==> src/rtl/ota_decimator.sv <==
`default_nettype none
// ============================================================================
//  Module      : ota_decimator
//  Description : Single-bit comparator decimator. Synchronizes the raw OTA
//                comparator bit, counts 1-samples over a window of
//                2^WIN_LOG2 samples and presents each window count through
//                a valid/ready output register with a sticky overrun flag.
//  Revision    : 1.0 - initial release
// ============================================================================
module ota_decimator #(
    parameter int WIN_LOG2 = 8,
    parameter int OUT_W    = WIN_LOG2 + 1
) (
    input  logic             clk,
    input  logic             rst,
    input  logic             ena,
    input  logic             cmp_in,
    output logic [OUT_W-1:0] out_code,
    output logic             out_valid,
    input  logic             out_ready,
    output logic             overrun,
    output logic             running
);

    localparam logic [1:0] c_ST_IDLE   = 2'd0;
    localparam logic [1:0] c_ST_SETTLE = 2'd1;
    localparam logic [1:0] c_ST_RUN    = 2'd2;

    localparam logic [WIN_LOG2-1:0] c_CNT_LAST = {WIN_LOG2{1'b1}};
    localparam logic [WIN_LOG2-1:0] c_CNT_ONE  = {{(WIN_LOG2-1){1'b0}}, 1'b1};

    // Reset conditioning: asserts immediately with rst, releases two clocks
    // after rst falls so no flop sees reset removal near a clock edge.
    logic [1:0]          r_rst_pipe;
    logic                w_rst_int;

    // Comparator synchronizer; r_sync[1] is the only sample source.
    logic [1:0]          r_sync;
    logic                w_sample;

    logic [1:0]          r_state;
    logic [1:0]          w_state_nxt;
    logic                r_settle_cnt;

    logic [WIN_LOG2-1:0] r_cnt;
    logic [OUT_W-1:0]    r_acc;
    logic [OUT_W-1:0]    w_result;
    logic                w_accum;
    logic                w_win_done;
    logic                w_take;

    logic [OUT_W-1:0]    r_out_code;
    logic                r_out_valid;
    logic                r_overrun;

    assign w_rst_int  = r_rst_pipe[1];
    assign w_sample   = r_sync[1];
    assign w_accum    = (r_state == c_ST_RUN) && ena;
    assign w_win_done = w_accum && (r_cnt == c_CNT_LAST);
    assign w_result   = r_acc + {{(OUT_W-1){1'b0}}, w_sample};
    assign w_take     = r_out_valid && out_ready;

    assign out_code  = r_out_code;
    assign out_valid = r_out_valid;
    assign overrun   = r_overrun;
    assign running   = (r_state == c_ST_RUN);

    // Asynchronous-assert, synchronous-release internal reset.
    always_ff @(posedge clk or posedge rst) begin
        if (rst) begin
            r_rst_pipe <= 2'b11;
        end else begin
            r_rst_pipe <= {r_rst_pipe[0], 1'b0};
        end
    end

    // Two-flop synchronizer for the asynchronous comparator bit. A floating
    // pin resolves to an arbitrary level here; SETTLE flushes it on start.
    always_ff @(posedge clk or posedge w_rst_int) begin
        if (w_rst_int) begin
            r_sync <= 2'b00;
        end else begin
            r_sync <= {r_sync[0], cmp_in};
        end
    end

    // FSM state register.
    always_ff @(posedge clk or posedge w_rst_int) begin
        if (w_rst_int) begin
            r_state <= c_ST_IDLE;
        end else begin
            r_state <= w_state_nxt;
        end
    end

    // FSM next-state: ena low from any state returns to IDLE.
    always_comb begin
        w_state_nxt = r_state;
        case (r_state)
            c_ST_IDLE: begin
                if (ena) begin
                    w_state_nxt = c_ST_SETTLE;
                end
            end
            c_ST_SETTLE: begin
                if (!ena) begin
                    w_state_nxt = c_ST_IDLE;
                end else if (r_settle_cnt) begin
                    w_state_nxt = c_ST_RUN;
                end
            end
            c_ST_RUN: begin
                if (!ena) begin
                    w_state_nxt = c_ST_IDLE;
                end
            end
            default: begin
                w_state_nxt = c_ST_IDLE;
            end
        endcase
    end

    // SETTLE dwell counter: two cycles, wraps back to 0 on the exit edge.
    always_ff @(posedge clk or posedge w_rst_int) begin
        if (w_rst_int) begin
            r_settle_cnt <= 1'b0;
        end else if ((r_state == c_ST_SETTLE) && ena) begin
            r_settle_cnt <= ~r_settle_cnt;
        end else begin
            r_settle_cnt <= 1'b0;
        end
    end

    // Window accumulator and sample counter; cleared outside RUN and on the
    // last sample so the next window begins on the following cycle.
    always_ff @(posedge clk or posedge w_rst_int) begin
        if (w_rst_int) begin
            r_acc <= '0;
            r_cnt <= '0;
        end else if (w_accum && !w_win_done) begin
            r_acc <= w_result;
            r_cnt <= r_cnt + c_CNT_ONE;
        end else begin
            r_acc <= '0;
            r_cnt <= '0;
        end
    end

    // Output register, handshake and sticky overrun. A completed window
    // loads only if the slot is empty or being consumed on the same edge;
    // otherwise the new result is dropped and overrun latches.
    always_ff @(posedge clk or posedge w_rst_int) begin
        if (w_rst_int) begin
            r_out_code  <= '0;
            r_out_valid <= 1'b0;
            r_overrun   <= 1'b0;
        end else begin
            if (w_win_done) begin
                if (!r_out_valid || out_ready) begin
                    r_out_code  <= w_result;
                    r_out_valid <= 1'b1;
                end else begin
                    r_overrun <= 1'b1;
                end
            end else if (w_take) begin
                r_out_valid <= 1'b0;
            end
            if ((r_state == c_ST_IDLE) && ena) begin
                r_overrun <= 1'b0;
            end
        end
    end

endmodule
`default_nettype wire

==> config.mk <==
export PLATFORM = asap7
export DESIGN_NAME = ota_decimator
export DESIGN_NICKNAME = d
export VERILOG_FILES = /design/src/rtl/ota_decimator.sv
export SDC_FILE = /design/constraint.sdc
export NUM_CORES = 1
export LEC_CHECK = 0
export ABC_AREA = 1
export BUFFER_PORTS_ARGS = -buffer_cell BUFx2_ASAP7_75t_R
export CELL_PAD_IN_SITES_DETAIL_PLACEMENT = 1
export CELL_PAD_IN_SITES_GLOBAL_PLACEMENT = 1
export CORE_MARGIN = 1
export CORE_UTILIZATION = 40
export CORNER = WC
export CTS_BUF_LIST = BUFx16f_ASAP7_75t_R
export CTS_CLUSTER_DIAMETER = 25
export DETAILED_ROUTE_END_ITERATION = 12
export HOLD_SLACK_MARGIN = 2.0
export PLACE_DENSITY = 0.7
export RECOVER_POWER = 25
export SYNTH_ARGS = -nofsm -noshare
export SYNTH_HDL_FRONTEND = slang
export SYNTH_SLANG_ARGS = --single-unit
==> constraint.sdc <==
# times in ps, capacitances in fF
create_clock -name clk -period 1100 [get_ports clk]
set_clock_uncertainty 20 [all_clocks]
set_input_delay 110 -clock clk [delete_from_list [all_inputs] [get_ports clk]]
set_output_delay 110 -clock clk [all_outputs]
set_load 1 [all_outputs]
==> flow_summary.yaml, run 1 <==
layout:
  post_layout_nonfiller_instances: 280
  finish.instance_area_um2: 32.1
  final_nets: 226
  areaGrowthSynthToFinish_pct: 22.8
  fraction_of_layout_instances_using_a_drive_strength_above_1: 0.266
  insertedDiodeCount: 0
  fill_cell_count: 430
die:
  placement_rows: 29
  start_util: 0.415
  fp.dieW_um: 10.1
  fp.coreArea_um2: 63.0
  design.portCount: 17
  total_die_area_um2: 102
  die_h_um: 10.1
clock_network:
  h-tree-depth: 2
  clockRootBuffer: "BUFx16f_ASAP7_75t_R"
  numCtsBuffers: 5
  cts_buffer_depth: 2
  cts-hold-fix-buffers: 0
  post-cts-setup-buffer-count: 0
  cts_clock_pin_slew_for_the_worst_setup_and_hold_paths_ps: 14
  clk_latency_ps: 55
  cts_tree: "built"
  cts_resized: 0
  clkSinkCount: 35
worst_setup_path:
  timing.critical_path.to: "out_code[2]$_DFFE_PP0P_"
  setup.worst_path.end_class: "register"
  regToRegEndpoint: "out_code[2]$_DFFE_PP0P_"
  r2r-start: "r_cnt[0]$_DFF_PP0_"
  critical_path_peak_fanout: 13
  reg2reg_setup_slack_ps: 671
  crit_type: "register to register"
  cp_data_arrival_time_ps: 430
  worst_setup_path_start_kind: "register"
  startpoint: "r_cnt[0]$_DFF_PP0_"
  worstPathRequired_ps: 1101
  worstRegToRegCells: 6
routing:
  wl_per_cell_um: 1.58
  detailedRoute.firstIterationViolations: 13
  via_count: 1508
  wl_m3_um: 253
  via_per_inst: 5.39
  postRouteAntennaNets: 0
  drt-m2-wl_um: 152
  wl_um: 443
  m4_length_um: 17
  route.detailed.drc: 0
  drt_pass1_iterations: 2
sta:
  slew_margin_rel: 0.307
  worstMarginPinSlew_ps: 222
  number_of_hold_slack_violations_in_the_final_timing_report: 0
  report.final.slew_viol_count: 0
  unrepaired_setup_endpoints_after_global_routing: "no"
  finalCriticalPeriod_ps: 429
  achievable-frequency_ghz: 2.33
  total_negative_slack_ps: 0
  post-route-period-util: 0.390
  finalSetupViolations: 0
power:
  peakVddDrop_v: 0.000660
  power_switching_mw: 0.0154
  share_comb_of_total_power: 0.071
  powerDensity_mw_per_mm2: 1880
  p_seq_frac: 0.321
  power.internal_mw: 0.0447
  static-leakage-power_nw: 310
  power_switching_share: 0.255
  clkPwrFrac: 0.608
logic_synthesis:
  synth.ff_latch_count: 35
  syn_area_um2: 26.1
  fraction_of_the_yosys_area_taken_by_sequential_cells: 0.508
  gate_count_after_technology_mapping: 165
  synth_warnings: 1
  synth_area_per_cell_um2: 0.158
  synthDistinctLibCells: 25
global_route:
  grt_max_degree: 34
  grt_overflow_total: 0
  grt_first_pass_wirelength_um: 731
  grt_usage: 0.0587
  first_global_vias: 1570
placement:
  place.detailed.instances: 272
  io_buffers: 16
  hpwl_um: 351
  placed_area_um2: 30.3
  gp_routability_congestion: 0.518
flow_run:
  max-cap-violations: 0
status:
  run_status: "completed"
worst_hold_path:
  hold_path_class: "input pin to register"
-- power groups by stage --
stage                     Clock [mW]  Combinational [mW]  Sequential [mW]
final                         0.0368             0.00427           0.0194
after global routing          0.0382             0.00460           0.0195
after CTS                     0.0370             0.00424           0.0194
after detailed placement           0             0.00422           0.0197
after global placement             0             0.00415           0.0196
after floorplan                    0             0.00309           0.0200
-- state kept, by name, summed over array words and instances (netlist names) --
register / count
out_code: 9
r_sync: 2
r_state: 2
r_settle_cnt: 1
out_valid: 1
overrun: 1
r_acc: 9
r_cnt: 8
r_rst_pipe: 2
-- worst max-delay path: stages (launching register included) --
cell,delay [ps]
DFFASRHQNx1_ASAP7_75t_R,121
NOR2x2_ASAP7_75t_R,44
AND3x2_ASAP7_75t_R,62
NAND2x2_ASAP7_75t_R,44
NOR2x2_ASAP7_75t_R,49
NAND2x1_ASAP7_75t_R,32
NAND2x2_ASAP7_75t_R,19
-- per-stage QoR --
stage	worst slack [ps]	util	total power, mW	hold slack, ps
CTS	672	0.509	0.0606	37.4
finish	671	0.509	0.0604	38.2
floorplan	721	-	0.0231	47.2
global placement	682	0.481	0.0238	48.2
detailed placement	674	0.481	0.0239	48.7
global route	661	0.509	0.0623	35.7
-- cells in the final DEF (no fill, tap or decap), types with 2 or more instances in the layout --
cell                     netlist  layout
BUFx2_ASAP7_75t_R              1      17
XOR2x2_ASAP7_75t_R             5       5
NOR2x1_ASAP7_75t_R            15      15
AND2x2_ASAP7_75t_R             3       3
TIEHIx1_ASAP7_75t_R            1      35
NAND2x2_ASAP7_75t_R           11      11
AND3x1_ASAP7_75t_R             9       9
AO21x1_ASAP7_75t_R             2       2
INVx2_ASAP7_75t_R              1       3
OA21x2_ASAP7_75t_R             3       3
NOR3x1_ASAP7_75t_R             2       2
NAND2x1_ASAP7_75t_R           18      18
NOR2x2_ASAP7_75t_R             6       6
AOI21x1_ASAP7_75t_R            5       5
OAI21x1_ASAP7_75t_R           12      12
INVx1_ASAP7_75t_R             25      26
BUFx16f_ASAP7_75t_R            0       5
DFFASRHQNx1_ASAP7_75t_R       35      35
NAND3x2_ASAP7_75t_R            2       2
AND4x2_ASAP7_75t_R             2       2
NAND3x1_ASAP7_75t_R            2       2
-- cells in the mapped netlist --
library cell             instances  share of area
AND2x2_ASAP7_75t_R               3          0.010
AND3x1_ASAP7_75t_R               9          0.030
AND3x2_ASAP7_75t_R               1         0.0039
AND4x2_ASAP7_75t_R               2         0.0089
AO21x1_ASAP7_75t_R               2         0.0067
AOI21x1_ASAP7_75t_R              5          0.022
BUFx2_ASAP7_75t_R                1         0.0028
BUFx6f_ASAP7_75t_R               1         0.0056
DFFASRHQNx1_ASAP7_75t_R         35           0.51
INVx1_ASAP7_75t_R               25          0.042
INVx2_ASAP7_75t_R                1         0.0022
INVx3_ASAP7_75t_R                1         0.0028
NAND2x1_ASAP7_75t_R             18          0.060
NAND2x2_ASAP7_75t_R             11          0.061
NAND3x1_ASAP7_75t_R              2          0.012
NAND3x2_ASAP7_75t_R              2          0.022
NOR2x1_ASAP7_75t_R              15          0.050
NOR2x2_ASAP7_75t_R               6          0.033
NOR3x1_ASAP7_75t_R               2          0.012
OA21x2_ASAP7_75t_R               3          0.012
OAI21x1_ASAP7_75t_R             12          0.054
OR3x1_ASAP7_75t_R                1         0.0033
TIEHIx1_ASAP7_75t_R              1         0.0017
TIELOx1_ASAP7_75t_R              1         0.0017
XOR2x2_ASAP7_75t_R               5          0.031
-- logic make-up after synthesis --
family / after synthesis / share of synthesized area
flops: 35 / 0.508
simple gates: 72 / 0.309
buf+inv: 29 / 0.0552
xor+xnor: 5 / 0.0307
compound gates: 22 / 0.0943
other cells: 2 / 0.00335
-- per-layer routing --
layer / GRT usage / up-vias / share of wire
M1: - / 580 / -
M2: 0.110 / 865 / 0.34
M3: 0.135 / 46 / 0.57
M4: 0.0178 / 17 / 0.038
M5: 0.0203 / 0 / 0.043
M6: 0 / 0 / 0
M7: 0 / - / 0
-- worst min path at each step --
stage,endpoint,startpoint,depth (start not counted),slack (ps)
2_1_floorplan,r_rst_pipe[1]$_DFF_PP1_,r_rst_pipe[0]$_DFF_PP1_,1,47
3_3_place_gp,r_sync[1]$_DFF_PP0_,r_sync[0]$_DFF_PP0_,1,48
3_5_place_dp,r_sync[1]$_DFF_PP0_,r_sync[0]$_DFF_PP0_,1,49
4_1_cts,r_sync[0]$_DFF_PP0_,cmp_in,1,37
5_1_grt,r_sync[0]$_DFF_PP0_,cmp_in,1,36
6_report,r_sync[0]$_DFF_PP0_,cmp_in,1,38
-- layout make-up --
cell class	count	area [um^2]	area share
clock buffer	5	1.60	0.0500
clock inverter	3	0.160	0.00500
tie	36	1.57	0.0491
timing repair buffer	17	1.24	0.0386
sequential	35	13.3	0.413
tap	58	1.69	0.0527
multi-input combinational	99	11.3	0.353
inverter	27	1.22	0.0382
Note: power is estimated with default switching activity, not from simulation.
==> inputs of run 2 (changes only) <==
--- a/config.mk
+++ b/config.mk
@@ -16,7 +16,7 @@
 export CTS_CLUSTER_DIAMETER = 25
 export DETAILED_ROUTE_END_ITERATION = 12
 export HOLD_SLACK_MARGIN = 2.0
-export PLACE_DENSITY = 0.7
+export PLACE_DENSITY = 0.72
 export RECOVER_POWER = 25
 export SYNTH_ARGS = -nofsm -noshare
 export SYNTH_HDL_FRONTEND = slang
==> constraint.sdc (replaced) <==
# times in ps, capacitances in fF
create_clock -name clk -period 360 [get_ports clk]
set_clock_uncertainty 20 [all_clocks]
set_input_delay 36 -clock clk [delete_from_list [all_inputs] [get_ports clk]]
set_output_delay 36 -clock clk [all_outputs]
set_load 1 [all_outputs]
==> run 2 against run 1 <==
Effect of this change:
- the run now ends with negative setup slack unresolved
- count of clock-buffer cells in the layout did not move
- flip-flop and latch count unchanged
- sequential power grew to 3.0 times the previous value
- die area unchanged
- hold slack worse by 21 ps
- largest cell class unchanged
- highest routed layer unchanged
==> flow_summary.yaml, run 2 (synthesis gave the netlist of run 1 again) <==
layout:
  final_nets: 263
  post_layout_nonfiller_instances: 317
  layout_commonest_cell: "BUFx2_ASAP7_75t_R"
  fraction_of_layout_instances_using_a_drive_strength_above_1: 0.394
  layout.core_utilization: 0.564
  insertedDiodeCount: 0
  areaGrowthSynthToFinish_pct: 35.9
  layout.cells.most_common_list: "BUFx2_ASAP7_75t_R, DFFASRHQNx1_ASAP7_75t_R, TIEHIx1_ASAP7_75t_R, INVx1_ASAP7_75t_R, NAND2x2_ASAP7_75t_R"
  finish.instance_area_um2: 35.5
global_route:
  grt_max_degree: 24
  grt_overflow_total: 0
  grt_first_pass_wirelength_um: 723
  grt_usage: 0.0579
  first_global_vias: 1682
sta:
  slew_margin_rel: 0.506
  worstMarginPinSlew_ps: 158
  number_of_hold_slack_violations_in_the_final_timing_report: 0
  unrepaired_setup_endpoints_after_global_routing: "yes"
  achievable-frequency_ghz: 2.75
  report.final.slew_viol_count: 0
  total_negative_slack_ps: -14.5
  finalSetupViolations: 7
  setup_slack_ps: -3.27
  worst_hold_slack_ps: 16.8
  post-route-period-util: 1.01
  finalCriticalPeriod_ps: 363
placement:
  gp_routability_congestion: 0.516
  placed_area_um2: 32.3
  hpwl_um: 344
  dpl_worst_slack_ps: -13.8
  io_buffers: 16
  place.detailed.instances: 297
clock_network:
  h-tree-depth: 2
  numCtsBuffers: 5
  cts_buffer_depth: 2
  clockRootBuffer: "BUFx16f_ASAP7_75t_R"
  cts_tree: "built"
  cts_clock_pin_slew_for_the_worst_setup_and_hold_paths_ps: 14
  clk_latency_ps: 55
  clkSinkCount: 35
die:
  total_die_area_um2: 102
  fp.coreArea_um2: 63.0
  start_util: 0.415
  die_h_um: 10.1
  fp.dieW_um: 10.1
  placement_rows: 29
  design.portCount: 17
power:
  power_switching_mw: 0.0477
  power.internal_mw: 0.139
  power_switching_share: 0.255
  powerDensity_mw_per_mm2: 5260
  peakVddDrop_v: 0.00221
  clkPwrFrac: 0.600
  p_seq_frac: 0.312
  static-leakage-power_nw: 392
  total_power_mw: 0.187
  share_comb_of_total_power: 0.088
worst_setup_path:
  critical_path.cell_chain: "BUFx3 > INVx3 > NOR2x2 > NAND3x2 > NOR2x2 > NAND2x2 > NAND2x2 > NAND2x2"
  slowest_delay_ps: 97
  setup.worst_path.end_class: "register"
  reg2reg_setup_slack_ps: -3
  critical_path_peak_fanout: 5
  crit_path_top_delay_cell: "DFFASRHQNx1_ASAP7_75t_R"
  crit_type: "register to register"
  critical-path-top-cell-by-count: "NAND2x2_ASAP7_75t_R"
  worstPathRequired_ps: 361
  cp_data_arrival_time_ps: 364
  worst_setup_path_start_kind: "register"
routing:
  detailedRoute.firstIterationViolations: 18
  via_per_inst: 5.14
  route.detailed.drc: 0
  postRouteAntennaNets: 0
  wl_per_cell_um: 1.38
  wl_um: 437
  drt_pass1_iterations: 2
  via_count: 1629
flow_run:
  max-cap-violations: 0
status:
  run_status: "finished, violations left"
  violations: "negative setup slack"
worst_hold_path:
  hold_path_class: "input pin to register"
run 2: cell count changes in the layout (fill, tap and decap cells not counted), sizes merged:
cell / change
BUF: +37
run 2: final timing paths:
path,depth (start not counted),from,end
worst max-delay path,8,r_state[0]$_DFFE_PP0P_,out_code[1]$_DFFE_PP0P_
worst min-delay path,3,cmp_in,r_sync[0]$_DFF_PP0_
min in group asynchronous,4,rst,r_rst_pipe[1]$_DFF_PP1_
worst min register to register,1,r_sync[0]$_DFF_PP0_,r_sync[1]$_DFF_PP0_
worst max register to register,8,r_state[0]$_DFFE_PP0P_,out_code[1]$_DFFE_PP0P_
max in group asynchronous,1,r_rst_pipe[1]$_DFF_PP1_,r_acc[4]$_DFF_PP0_
run 2: layout make-up:
class	instances	area (um^2)
clock inverters	3	0.160
flip-flops and latches	35	13.3
multi-input cells	99	11.7
clock buffers	5	1.60
well taps	58	1.69
tie cells	36	1.57
repair buffers	54	4.26
inverters	27	1.24
fillers	450	27.5
run 2: repair_timing:
action                                 4_1_cts  5_1_grt
setup endpoints to repair                   12       12
pin swaps                                    5        3
endpoints found under the hold margin        3        0
hold buffers                                 4        0
setup buffers                                4        4
gates resized for setup                      6        3
run 2: metal layers:
layer  vias up  global-route usage  share of wire  routed length [um]
M3          33               0.133           0.56                 246
M7           -                   0              0                   0
M2         921               0.108           0.37                 162
M6           0                   0              0                   0
M4          21              0.0150          0.023                  10
M5           0              0.0241          0.041                  18
M1         654                   -              -                   -
run 2: power by group through the flow:
stage               logic (mW)  registers (mW)  clock network, mW
floorplan              0.00908          0.0611                  0
global placement        0.0155          0.0590                  0
detailed placement      0.0157          0.0591                  0
CTS                     0.0165          0.0582              0.113
global route            0.0176          0.0583              0.117
finish                  0.0165          0.0582              0.112
run 2: critical path, delay by kind of cell, from the launching register on:
family / cells / cell delay (ps)
buffers and inverters: 2 / 56
flip-flops: 1 / 97
AND/OR/NAND/NOR: 6 / 153
==> inputs of run 3 (changes only) <==
==> constraint.sdc (replaced) <==
# times in ps, capacitances in fF
create_clock -name clk -period 320 [get_ports clk]
set_clock_uncertainty 20 [all_clocks]
set_input_delay 32 -clock clk [delete_from_list [all_inputs] [get_ports clk]]
set_output_delay 32 -clock clk [all_outputs]
set_load 1 [all_outputs]
==> run 3 against run 2 <==
Effect of this change:
- the run still ends with negative setup slack unresolved
- critical path type unchanged
- flip-flop and latch count unchanged
- core utilization increased by 1.2 points
- combinational power increased by 24%
- cell area increased by 2.1%
- non-clock buffer count increased by 5
- critical endpoint is now out_code[0]$_DFFE_PP0P_
- maximum frequency decreased by 3.0%
- sequential share of layout area decreased by 0.77 points
- sequential power increased by 14%
- global-route usage increased by 0.32 points
- largest power group unchanged
- power increased by 14%
- routed wire length increased by 2.1%
- final cell count increased by 1.9%
==> flow_summary.yaml, run 3 (synthesis gave the netlist of run 1 again) <==
power:
  clkPwrFrac: 0.592
  peakVddDrop_v: 0.00235
  powerDensity_mw_per_mm2: 5860
  power_switching_share: 0.256
  p_seq_frac: 0.312
  power.internal_mw: 0.158
  static-leakage-power_nw: 425
  share_comb_of_total_power: 0.096
  power_switching_mw: 0.0544
global_route:
  first_global_vias: 1717
  grt_overflow_total: 0
  grt_max_degree: 34
  m3_usage: 0.138
  gr-usage-m4: 0.0182
  grt_busiest_layer: "M3"
  grt_usage: 0.0611
  grt_first_pass_wirelength_um: 775
  global_route.usage.m2: 0.116
placement:
  hpwl_um: 338
  gp_routability_congestion: 0.506
  place.detailed.instances: 305
  io_buffers: 16
routing:
  route.detailed.drc: 0
  drt_pass1_iterations: 3
  via_per_inst: 5.26
  wl_per_cell_um: 1.38
  wl_um: 446
  postRouteAntennaNets: 0
  via_count: 1699
  detailedRoute.firstIterationViolations: 21
clock_network:
  numCtsBuffers: 5
  clk_latency_ps: 55
  cts_tree: "built"
  cts_buffer_depth: 2
  h-tree-depth: 2
  clockRootBuffer: "BUFx16f_ASAP7_75t_R"
  cts_clock_pin_slew_for_the_worst_setup_and_hold_paths_ps: 14
  clkSinkCount: 35
layout:
  insertedDiodeCount: 0
  layout_commonest_cell: "BUFx2_ASAP7_75t_R"
  fill_cell_count: 462
  final_nets: 269
  post_layout_nonfiller_instances: 323
  areaGrowthSynthToFinish_pct: 38.8
  fraction_of_layout_instances_using_a_drive_strength_above_1: 0.396
  layout.core_utilization: 0.576
  layout.cells.most_common_list: "BUFx2_ASAP7_75t_R, DFFASRHQNx1_ASAP7_75t_R, TIEHIx1_ASAP7_75t_R, INVx1_ASAP7_75t_R, NAND2x1_ASAP7_75t_R"
worst_setup_path:
  crit_type: "register to register"
  crit_path_top_delay_cell: "DFFASRHQNx1_ASAP7_75t_R"
  critical_path.cell_chain: "NOR2x2 > AND3x4 > NAND2x2 > NOR2x2 > NAND2x1 > NAND2x2"
  cp_data_arrival_time_ps: 376
  worst_setup_path_start_kind: "register"
  setup.worst_path.end_class: "register"
  worstPathRequired_ps: 321
  critical_path_peak_fanout: 7
  slowest_delay_ps: 106
sta:
  unrepaired_setup_endpoints_after_global_routing: "yes"
  finalCriticalPeriod_ps: 374
  achievable-frequency_ghz: 2.67
  slew_margin_rel: 0.307
  finalSetupViolations: 30
  report.final.slew_viol_count: 0
  number_of_hold_slack_violations_in_the_final_timing_report: 0
  post-route-period-util: 1.17
  setup_slack_ps: -54.4
  worstMarginPinSlew_ps: 222
die:
  design.portCount: 17
  die_h_um: 10.1
  fp.coreArea_um2: 63.0
  fp.dieW_um: 10.1
  placement_rows: 29
  total_die_area_um2: 102
  start_util: 0.415
status:
  run_status: "finished, violations left"
  violations: "negative setup slack"
flow_run:
  max-cap-violations: 0
worst_hold_path:
  hold_path_class: "input pin to async pin"
==> run 3: critical path: cells and delay by family (launching register included) <==
kind	cells	cell delay [ps]
flops	1	106
simple gates	6	213
==> run 3: worst paths after layout <==
path | cells past startpoint | start | slack [ps] | endpoint
max | 6 | r_cnt[1]$_DFF_PP0_ | -54 | out_code[0]$_DFFE_PP0P_
min | 4 | rst | 12 | r_rst_pipe[0]$_DFF_PP1_
max reg2reg | 6 | r_cnt[1]$_DFF_PP0_ | -54 | out_code[0]$_DFFE_PP0P_
min reg2reg | 1 | r_rst_pipe[0]$_DFF_PP1_ | 48 | r_rst_pipe[1]$_DFF_PP1_
max in group asynchronous | 1 | r_rst_pipe[1]$_DFF_PP1_ | 125 | r_state[0]$_DFFE_PP0P_
min in group clk | 3 | cmp_in | 13 | r_sync[0]$_DFF_PP0_
==> run 3: cell type report <==
| class | count | area, um^2 | area share |
|---|---|---|---|
| repair buffers | 59 | 4.99 | 0.138 |
| multi-input cells | 99 | 11.7 | 0.322 |
| well taps | 58 | 1.69 | 0.0466 |
| clock inverters | 3 | 0.146 | 0.00402 |
| clock buffers | 5 | 1.60 | 0.0442 |
| flip-flops and latches | 35 | 13.3 | 0.366 |
| inverters | 27 | 1.27 | 0.0350 |
| tie cells | 36 | 1.57 | 0.0434 |
| repair inverters | 1 | 0.0583 | 0.00161 |
==> run 3: metal layers <==
| metal | part of all wire | wire (um) | vias to the layer above |
|---|---|---|---|
| M7 | 0 | 0 | - |
| M6 | 0 | 0 | 0 |
| M5 | 0.036 | 16 | 0 |
| M4 | 0.043 | 19 | 20 |
| M3 | 0.58 | 258 | 51 |
| M2 | 0.34 | 151 | 962 |
| M1 | - | - | 666 |
==> run 3: repair_timing <==
action	4_1_cts	5_1_grt
resized for setup	17	13
setup endpoints to repair	30	32
hold buffers	4	0
cloned	1	0
setup buffers	3	6
pin swaps	12	11
endpoints found under the hold margin	3	0
==> run 3: power groups by stage <==
| stage | clock network (mW) | logic [mW] | registers (mW) |
|---|---|---|---|
| floorplan | 0 | 0.0102 | 0.0687 |
| global placement | 0 | 0.0166 | 0.0673 |
| detailed placement | 0 | 0.0167 | 0.0674 |
| CTS | 0.127 | 0.0191 | 0.0664 |
| global route | 0.131 | 0.0217 | 0.0666 |
| finish | 0.126 | 0.0204 | 0.0664 |
==> run 3: through the flow <==
stage	instance area, um^2	hold WS [ps]	setup TNS (ps)	total power, mW	setup WS [ps]
after floorplan	27.7	-10.6	-913	0.0789	-56.4
after global placement	33.0	17.6	-998	0.0839	-52.4
after detailed placement	33.0	18.6	-1066	0.0841	-54.9
after CTS	35.8	11.6	-1087	0.213	-52.6
after global routing	36.3	13.1	-1440	0.220	-65.1
final	36.3	12.3	-1091	0.213	-54.4
